## src/rtl/vram_pkg.sv

```systemverilog
// Shared constants and encodings for the VRAM frame scheduler.
// MIG instruction codes, word size and FSM state encoding.
package vram_pkg;

  localparam logic [2:0]  MIG_CMD_RD    = 3'b001;
  localparam logic [2:0]  MIG_CMD_WR    = 3'b000;
  localparam int unsigned WORD_BYTES    = 16;
  localparam int unsigned FRAME_WORDS_W = 20;
  localparam int unsigned OUTST_W       = 7;

  typedef enum logic [1:0] {
    IDLE  = 2'd0,
    ARB   = 2'd1,
    CMD   = 2'd2,
    DRAIN = 2'd3
  } sched_state_t;

  typedef enum logic {
    GRANT_RD = 1'b0,
    GRANT_WR = 1'b1
  } grant_t;

endpackage

```

## src/rtl/vram_scheduler.sv

```systemverilog
// Per-frame MIG command scheduler: reads the previous EPD state out of VRAM
// and writes the new state back, round-robin arbitrating read/write bursts.
module vram_scheduler
  import vram_pkg::*;
#(
  parameter int unsigned BURST_LEN     = 32,
  parameter logic [29:0] BASE_ADDR     = 30'h0,
  parameter int unsigned RD_FIFO_DEPTH = 64
) (
  input  logic         clk,
  input  logic         rst,
  input  logic         enable,
  input  logic         vsync,
  input  logic [23:0]  frame_bytes,
  output logic [127:0] pix_read,
  output logic         pix_read_valid,
  input  logic         pix_read_ready,
  input  logic [127:0] pix_write,
  input  logic         pix_write_valid,
  output logic         pix_write_ready,
  output logic         mig_cmd_en,
  output logic [2:0]   mig_cmd_instr,
  output logic [5:0]   mig_cmd_bl,
  output logic [29:0]  mig_cmd_byte_addr,
  input  logic         mig_cmd_full,
  output logic         mig_wr_en,
  output logic [15:0]  mig_wr_mask,
  output logic [127:0] mig_wr_data,
  input  logic         mig_wr_full,
  input  logic         mig_wr_underrun,
  output logic         mig_rd_en,
  input  logic [127:0] mig_rd_data,
  input  logic         mig_rd_empty,
  input  logic         mig_rd_overflow,
  output logic         busy,
  output logic         error
);

  localparam int unsigned FW_W = FRAME_WORDS_W;
  localparam logic [FW_W-1:0] BURST_W = FW_W'(BURST_LEN);
  localparam logic [FW_W:0]   DEPTH_W = (FW_W+1)'(RD_FIFO_DEPTH);

  sched_state_t        r_state;
  grant_t              r_last_grant;
  logic [FW_W-1:0]     r_frame_words;
  logic [FW_W-1:0]     r_rd_issued;
  logic [FW_W-1:0]     r_wr_issued;
  logic [FW_W-1:0]     r_wr_staged;
  logic [OUTST_W-1:0]  r_rd_outstanding;
  logic                r_busy;
  logic                r_error;
  logic                r_cmd_en;
  logic [2:0]          r_cmd_instr;
  logic [5:0]          r_cmd_bl;
  logic [29:0]         r_cmd_addr;

  logic [FW_W-1:0]     w_rd_remain;
  logic [FW_W-1:0]     w_wr_remain;
  logic [FW_W-1:0]     w_rd_len;
  logic [FW_W-1:0]     w_wr_len;
  logic                w_rd_elig;
  logic                w_wr_elig;
  logic                w_grant_rd;
  logic                w_grant_any;
  logic                w_pop;
  logic                w_push;
  logic                w_issue_rd;
  logic                w_issue_wr;
  logic [FW_W-1:0]     w_cmd_len;
  logic [OUTST_W-1:0]  w_outst_nxt;
  logic [FW_W-1:0]     w_staged_nxt;
  logic                w_underflow;
  logic                w_unused;

  assign w_unused = ^frame_bytes[3:0];

  // Burst lengths and eligibility for the two paths
  assign w_rd_remain = r_frame_words - r_rd_issued;
  assign w_wr_remain = r_frame_words - r_wr_issued;
  assign w_rd_len    = (w_rd_remain > BURST_W) ? BURST_W : w_rd_remain;
  assign w_wr_len    = (w_wr_remain > BURST_W) ? BURST_W : w_wr_remain;
  assign w_rd_elig   = (w_rd_len != '0) &&
                       (((FW_W+1)'(r_rd_outstanding) + (FW_W+1)'(w_rd_len)) <= DEPTH_W);
  assign w_wr_elig   = (w_wr_len != '0) && (r_wr_staged >= w_wr_len);
  assign w_grant_rd  = w_rd_elig && (!w_wr_elig || (r_last_grant == GRANT_WR));
  assign w_grant_any = w_rd_elig || w_wr_elig;

  assign pix_read        = mig_rd_data;
  assign pix_read_valid  = !mig_rd_empty;
  assign w_pop           = pix_read_valid && pix_read_ready;
  assign mig_rd_en       = w_pop;

  assign pix_write_ready = r_busy && !mig_wr_full &&
                           (((FW_W+1)'(r_wr_issued) + (FW_W+1)'(r_wr_staged)) <
                            (FW_W+1)'(r_frame_words));
  assign w_push          = pix_write_valid && pix_write_ready;
  assign mig_wr_en       = w_push;
  assign mig_wr_data     = pix_write;
  assign mig_wr_mask     = '0;

  assign w_cmd_len  = FW_W'(r_cmd_bl) + FW_W'(1);
  assign w_issue_rd = (r_state == CMD) && (r_cmd_instr == MIG_CMD_RD);
  assign w_issue_wr = (r_state == CMD) && (r_cmd_instr != MIG_CMD_RD);

  // Issue and push/pop in the same cycle combine arithmetically
  always_comb begin
    w_outst_nxt  = r_rd_outstanding;
    w_underflow  = 1'b0;
    w_staged_nxt = r_wr_staged;
    if (w_issue_rd) w_outst_nxt = r_rd_outstanding + OUTST_W'(w_cmd_len);
    if (w_pop) begin
      if (w_outst_nxt == '0) w_underflow = 1'b1;
      else                   w_outst_nxt = w_outst_nxt - OUTST_W'(1);
    end
    if (w_push)     w_staged_nxt = w_staged_nxt + FW_W'(1);
    if (w_issue_wr) w_staged_nxt = w_staged_nxt - w_cmd_len;
  end

  always_ff @(posedge clk) begin
    if (rst) begin
      r_state          <= IDLE;
      r_last_grant     <= GRANT_WR;
      r_frame_words    <= '0;
      r_rd_issued      <= '0;
      r_wr_issued      <= '0;
      r_wr_staged      <= '0;
      r_rd_outstanding <= '0;
      r_busy           <= 1'b0;
      r_error          <= 1'b0;
      r_cmd_en         <= 1'b0;
      r_cmd_instr      <= MIG_CMD_WR;
      r_cmd_bl         <= '0;
      r_cmd_addr       <= '0;
    end else begin
      r_rd_outstanding <= w_outst_nxt;
      r_wr_staged      <= w_staged_nxt;
      r_cmd_en         <= 1'b0;
      if (mig_rd_overflow || mig_wr_underrun || w_underflow || (vsync && r_busy))
        r_error <= 1'b1;

      case (r_state)
        IDLE: begin
          if (vsync && enable && (frame_bytes[23:4] != '0)) begin
            r_frame_words    <= frame_bytes[23:4];
            r_rd_issued      <= '0;
            r_wr_issued      <= '0;
            r_wr_staged      <= '0;
            r_rd_outstanding <= '0;
            r_busy           <= 1'b1;
            r_state          <= ARB;
          end
        end
        ARB: begin
          if (!enable) begin
            // Staged words that never got a write command are lost
            if (r_wr_staged != '0) r_error <= 1'b1;
            r_state <= DRAIN;
          end else if ((r_rd_issued == r_frame_words) && (r_wr_issued == r_frame_words)) begin
            r_state <= DRAIN;
          end else if (!mig_cmd_full && w_grant_any) begin
            r_cmd_en <= 1'b1;
            r_state  <= CMD;
            if (w_grant_rd) begin
              r_cmd_instr <= MIG_CMD_RD;
              r_cmd_bl    <= 6'(w_rd_len - FW_W'(1));
              r_cmd_addr  <= BASE_ADDR + 30'({r_rd_issued, 4'b0000});
            end else begin
              r_cmd_instr <= MIG_CMD_WR;
              r_cmd_bl    <= 6'(w_wr_len - FW_W'(1));
              r_cmd_addr  <= BASE_ADDR + 30'({r_wr_issued, 4'b0000});
            end
          end
        end
        CMD: begin
          if (r_cmd_instr == MIG_CMD_RD) begin
            r_rd_issued  <= r_rd_issued + w_cmd_len;
            r_last_grant <= GRANT_RD;
          end else begin
            r_wr_issued  <= r_wr_issued + w_cmd_len;
            r_last_grant <= GRANT_WR;
          end
          r_state <= ARB;
        end
        DRAIN: begin
          if (r_rd_outstanding == '0) begin
            r_busy  <= 1'b0;
            r_state <= IDLE;
          end
        end
        default: r_state <= IDLE;
      endcase
    end
  end

  assign mig_cmd_en        = r_cmd_en;
  assign mig_cmd_instr     = r_cmd_instr;
  assign mig_cmd_bl        = r_cmd_bl;
  assign mig_cmd_byte_addr = r_cmd_addr;
  assign busy              = r_busy;
  assign error             = r_error;

endmodule
```

## config.mk

```make
export PLATFORM = asap7
export DESIGN_NAME = vram_scheduler
export DESIGN_NICKNAME = d
export VERILOG_FILES = /design/src/rtl/vram_pkg.sv /design/src/rtl/vram_scheduler.sv
export SDC_FILE = /design/constraint.sdc
export NUM_CORES = 1
export LEC_CHECK = 0
export ABC_AREA = 1
export BUFFER_PORTS_ARGS = -buffer_cell BUFx2_ASAP7_75t_R
export CAP_MARGIN = 15
export CORE_UTILIZATION = 40
export CORNER = TC
export DETAILED_ROUTE_END_ITERATION = 12
export PLACE_DENSITY = 0.66
export RECOVER_POWER = 100
export SKIP_LAST_GASP = 1
export SLEW_MARGIN = 40
export SYNTH_ARGS = -nofsm -noshare
export SYNTH_HDL_FRONTEND = slang
export SYNTH_SLANG_ARGS = --single-unit
```

## constraint.sdc

```tcl
# times in ps, capacitances in fF
create_clock -name clk -period 1080 [get_ports clk]
set_clock_uncertainty 5 [all_clocks]
set_input_delay 108 -clock clk [delete_from_list [all_inputs] [get_ports clk]]
set_output_delay 108 -clock clk [all_outputs]
set_load 0.5 [all_outputs]
```

==> impl_metrics.toml, run 1 <==
[clocking]
post_cts_resized = 0
clk_root_buffer_cell = "BUFx8"
number_of_clock_sinks = 120
cts.path.max_buffers = 2
later_pin_clock_latency_in_the_skew_report_ps = 85
cts_made_buffers = 17
post-cts-setup-buffer-count = 0
cts_hold_buffers = 0
cts_tree = "done"
cts.htree.levels = 4
cts.clk_slew.worst_paths_ps = 13

[grt]
first_global_vias = 14900
groute.usage.overall = 0.0919
maximum_number_of_pins_on_one_net_before_global_route_repair = 48
global_route.overflow_total = 0
global_route_wire_length_before_repair_um = 7820

[synth]
portion_of_the_post_synthesis_area_used_by_sequential_elements = 0.149
mappedNetlistArea_um2 = 234
async_reset_ff_frac = 0
synth.distinct_cells = 48
synthCells = 2232
synth-main-ff-cell = "DFFHQNx1"
post_synth.cell_area_avg_um2 = 0.105
ys_warn_count = 1
yosys_register_bits = 120

[timing]
finalSetupTns_ps = 0
relSlewSlack = 0.300
rsz_0062_raised_after_global_routing = "false"
timing.final.setup_violations = 0
post-route-period-util = 0.852
min_period_ps = 920
final_max_slew_viol_count = 0
max_freq_ghz = 1.09
worst-slew-pin-transition_ps = 224
final-hold-violation-count = 0
final.setup.worst_slack_ps = 160

[cells_and_area]
most-common-layout-cells = "INVx1, NOR2x1, NAND2x1"
instances_no_fill = 2187
antenna_cells = 0
final_net_count = 2305
final_cell_area_um2 = 227
layout.area.seq_um2 = 35.0
layout_commonest_cell = "INVx1"
drive_above_1_share = 0.254
area.growth.synth_to_final_pct = -3.23
multi_input_area_um2 = 156
fill_cells = 2822

[placed_design]
place.gp.congestion = 0.610
post-dp-hpwl_um = 4490
detailed_place.area_um2 = 218
placedCellCount = 2155
placement.io_buffers = 64
detailedPlace.worstSlack_ps = 242

[job]
cap_violations = 0

[worst_setup_path]
timing.critical_path.required_ps = 1143
critical-path-slowest-cell = "INVx1"
critical_path_class = "reg2reg"
critical_path.top_delay_family = "simple AND/OR/NAND/NOR gates"
critical_path_cell_sequence = "INVx1 -> NOR2x1 -> FAx1 -> INVx1 -> NOR3x1 -> OAI21x1 -> AOI21x1 -> OAI21x1 -> NAND2x1 -> NAND3x1 -> NOR3x1 -> NAND2x1 -> XOR2x1 -> INVx1 -> NOR2x1 -> AOI21x1 -> XOR2x2 -> NOR2x1 -> OAI21x1 -> AO21x1 -> NOR2x1 -> INVx1 -> OA21x2 -> OA21x2"
startpoint_type = "register"
cp_slowest_stage_delay_ps = 99
arrival_ps = 983
worstPathBufferInverterCount = 4
timing.critical_path.to_type = "register"
critical_path_peak_fanout = 26

[drt]
m3_length_um = 2470
vias_per_cell = 7.40
drt-total-wl_um = 5280
dr_total_vias = 16200
m4RoutedLength_um = 597
drc = 0
wl_per_cell_um = 2.41
detailedRoute.firstIterationViolations = 266
drt.antenna.violating_nets = 0
first_pass_iters = 4
m2Wirelength_um = 1820

[power_and_ir_drop]
p_leak_nw = 210
power_per_cell_area_nw_per_um2 = 3170
finalPower_mw = 0.717
irDropWorstVdd_mv = 1.89

[die]
initial_core_util = 0.404
design.portCount = 609
fp.coreArea_um2 = 580
die_h_um = 26.2
dieArea_um2 = 686
dieWidth_um = 26.2
std_cell_rows = 89

[outcome]
status = "completed"

[worst_hold_path]
worst_hold_path_type = "in2reg"
state kept, by name, summed over array words and instances, names as in the netlist:
name               flops
busy                   1
error                  1
mig_cmd_bl             6
mig_cmd_byte_addr     20
mig_cmd_en             1
mig_cmd_instr          1
r_frame_words         20
r_last_grant           1
r_rd_issued           20
r_rd_outstanding       7
r_state                2
r_wr_issued           20
r_wr_staged           20
synthesized netlist by cell type (36+ instances only):
cell type	count	area (um^2)
DFFHQNx1	120	35.0
AND3x1	61	5.34
XNOR2x2	36	5.77
OAI21x1	107	12.5
XOR2x2	98	15.7
AND2x2	78	6.82
INVx1	320	14.0
NAND2x1	197	17.2
AO21x1	109	9.54
BUFx2	318	23.2
NOR2x1	251	22.0
AOI21x1	132	15.4
NAND3x1	49	7.86
OA21x2	121	12.3
final cells by class:
class | instances | area share
multi-input combinational | 1418 | 0.687
sequential | 120 | 0.154
inverter | 341 | 0.0672
clock buffer | 26 | 0.0377
tap | 178 | 0.0229
timing repair buffer | 70 | 0.0227
tie | 28 | 0.00541
clock inverter | 6 | 0.00251
logic make-up (layout without fill, tap and decap cells):
family          count (synthesis)  in the layout  share of synthesized area
other cells                     1             28                   0.000187
buf+inv                       693            443                      0.182
fa+ha+maj                      26             26                     0.0202
compound gates                504            504                      0.233
xor+xnor                      137            137                     0.0941
simple gates                  751            751                      0.321
flops                         120            120                      0.149
worst paths after layout:
| path | startpoint | to | slack, ps | cells after the start |
|---|---|---|---|---|
| max | r_frame_words[0]$_SDFFE_PP0P_ | mig_cmd_byte_addr[23]$_SDFFE_PP0P_ | 160 | 24 |
| min | rst | error$_SDFF_PP0_ | 56 | 2 |
| max reg2reg | r_frame_words[0]$_SDFFE_PP0P_ | mig_cmd_byte_addr[23]$_SDFFE_PP0P_ | 160 | 24 |
| min reg2reg | mig_cmd_byte_addr[14]$_SDFFE_PP0P_ | mig_cmd_byte_addr[14]$_SDFFE_PP0P_ | 63 | 2 |
power breakdown:
part	total, mW	internal [mW]	switching, mW
Clock	0.248	0.175	0.0733
Sequential	0.159	0.145	0.0147
Combinational	0.310	0.122	0.188
stage by stage:
stage | utilization | hold WS, ps
final | 0.391 | 55.9
after global routing | 0.391 | 53.3
after CTS | 0.392 | 47.6
after detailed placement | 0.377 | 62.0
after global placement | 0.377 | 60.9
after floorplan | - | 59.5
layer usage:
metal  vias up  track usage  share of wire
M7           -     0.000494        0.00057
M6           2      0.00691         0.0061
M5          94       0.0367          0.067
M4         507       0.0337           0.11
M3         772        0.183           0.47
M2        8579        0.192           0.35
M1        6240            -              -
Power figures use the tool's default switching activity.
==> inputs of run 2 (changes only) <==
--- a/config.mk
+++ b/config.mk
@@ -13,6 +13,7 @@
 export DETAILED_ROUTE_END_ITERATION = 12
 export PLACE_DENSITY = 0.66
 export RECOVER_POWER = 100
+export REMOVE_ABC_BUFFERS = 1
 export SKIP_LAST_GASP = 1
 export SLEW_MARGIN = 40
 export SYNTH_ARGS = -nofsm -noshare
==> impl_metrics.toml, run 2 (synthesized netlist as in run 1, its figures left out) <==
[outcome]
status = "completed"

[cells_and_area]
drive_above_1_share = 0.255
final_cell_area_um2 = 225
most-common-layout-cells = "INVx1, NOR2x1, NAND2x1"
layout_commonest_cell = "INVx1"
layout.area.seq_um2 = 35.0
area.growth.synth_to_final_pct = -3.67
instances_no_fill = 2185
multi_input_area_um2 = 156
antenna_cells = 0
final_net_count = 2304
fill_cells = 2856

[clocking]
post_cts_resized = 0
cts_made_buffers = 17
clk_root_buffer_cell = "BUFx8"
cts_hold_buffers = 0
cts.clk_slew.worst_paths_ps = 14
later_pin_clock_latency_in_the_skew_report_ps = 89
number_of_clock_sinks = 120
cts.htree.levels = 4
post-cts-setup-buffer-count = 0
cts.path.max_buffers = 2
cts_tree = "done"

[grt]
global_route_wire_length_before_repair_um = 14700
global_route.overflow_total = 0
first_global_vias = 15200
maximum_number_of_pins_on_one_net_before_global_route_repair = 46
groute.usage.overall = 0.207

[power_and_ir_drop]
power_frac_clock = 0.319
switchingPower_mw = 0.276
irDropWorstVdd_mv = 1.60
pwr-share-seq = 0.230
finalPower_mw = 0.693
p_leak_nw = 209
combinational_cell_fraction_of_total_power = 0.451
switching_fraction = 0.399
int_pwr_mw = 0.416
power_per_cell_area_nw_per_um2 = 3070

[drt]
dr_total_vias = 16900
vias_per_cell = 7.72
wl_per_cell_um = 5.48
drc = 0
drt-total-wl_um = 12000
detailedRoute.firstIterationViolations = 299
drt.antenna.violating_nets = 0
first_pass_iters = 4

[worst_setup_path]
critical-path-slowest-cell = "NOR2x1"
timing.critical_path.required_ps = 1142
worst_path_most_repeated_cell = "NOR2x1"
regToRegSetupSlack_ps = 120
cp_slowest_stage_delay_ps = 92
startpoint_type = "register"
critical_path_class = "reg2reg"
critical_path_peak_fanout = 26
critical_path_cell_sequence = "INVx1 -> NOR2x1 -> FAx1 -> INVx1 -> NOR3x1 -> OAI21x1 -> AOI21x1 -> OAI21x1 -> NAND2x1 -> NAND3x1 -> NOR3x1 -> NAND2x2 -> XOR2x1 -> INVx1 -> NOR2x1 -> AOI21x1 -> XOR2x2 -> NOR2x1 -> OAI21x1 -> AO21x1 -> NOR2x1 -> INVx4 -> OA21x2 -> OA21x2"
worstPathBufferInverterCount = 4
arrival_ps = 1022
timing.critical_path.to_type = "register"
critical_path.top_delay_family = "simple AND/OR/NAND/NOR gates"

[timing]
final-hold-violation-count = 0
finalSetupTns_ps = 0
max_freq_ghz = 1.04
min_period_ps = 960
final_max_slew_viol_count = 0
post-route-period-util = 0.889
rsz_0062_raised_after_global_routing = "false"
worst-slew-pin-transition_ps = 256
relSlewSlack = 0.201
timing.final.setup_violations = 0
hold_slack_ps = 50.6

[worst_hold_path]
worst_hold_path_type = "in2reg"

[placed_design]
placedCellCount = 2154
placement.io_buffers = 64
post-dp-hpwl_um = 11200
place.gp.congestion = 0.853
detailed_place.area_um2 = 218

[die]
fp.coreArea_um2 = 580
std_cell_rows = 89
die_h_um = 26.2
initial_core_util = 0.404
dieWidth_um = 26.2
dieArea_um2 = 686
design.portCount = 609

[job]
cap_violations = 0
run 2: cell count changes in the layout (fill, tap and decap cells not counted), sizes merged:
cell	change
BUF	-2
run 2: area by class of cell:
class | instances | area share
clock buffer | 25 | 0.0331
multi-input combinational | 1418 | 0.691
tap | 178 | 0.0230
timing repair buffer | 69 | 0.0226
clock inverter | 6 | 0.00220
sequential | 120 | 0.155
inverter | 341 | 0.0677
tie | 28 | 0.00543
run 2: stage by stage:
step	setup WS, ps	util
floorplan	296	-
global placement	231	0.376
detailed placement	224	0.376
CTS	225	0.390
global route	90.4	0.389
finish	120	0.389
run 2: worst reg2reg max path, stage by stage (launching register included):
cell	delay, ps
DFFHQNx1	78
INVx1	41
NOR2x1	23
FAx1	30
INVx1	34
NOR3x1	30
OAI21x1	34
AOI21x1	23
OAI21x1	18
NAND2x1	17
NAND3x1	32
NOR3x1	49
NAND2x2	39
XOR2x1	33
INVx1	23
NOR2x1	16
AOI21x1	16
XOR2x2	37
NOR2x1	13
OAI21x1	43
AO21x1	40
NOR2x1	93
INVx4	98
OA21x2	52
OA21x2	21
run 2: worst paths after layout:
kind	start	end	cells after the start
min	rst	r_rd_issued[5]$_SDFFE_PP0P_	2
max reg2reg	r_frame_words[0]$_SDFFE_PP0P_	mig_cmd_byte_addr[4]$_SDFFE_PP0P_	24
min reg2reg	mig_cmd_bl[3]$_SDFFE_PP0P_	mig_cmd_bl[3]$_SDFFE_PP0P_	2
max	r_frame_words[0]$_SDFFE_PP0P_	mig_cmd_byte_addr[4]$_SDFFE_PP0P_	24
run 2: power groups by stage:
stage | registers, mW | logic, mW | clock network, mW
final | 0.159 | 0.313 | 0.221
after global routing | 0.160 | 0.325 | 0.226
after CTS | 0.159 | 0.312 | 0.221
after detailed placement | 0.163 | 0.311 | 0
after global placement | 0.163 | 0.308 | 0
after floorplan | 0.160 | 0.276 | 0
run 2: routing by layer:
layer,GRT usage,wire [um]
M5,0.355,3430
M4,0.280,3160
M6,0.0544,330
M2,0.189,1820
M3,0.194,2660
M7,0.0822,579
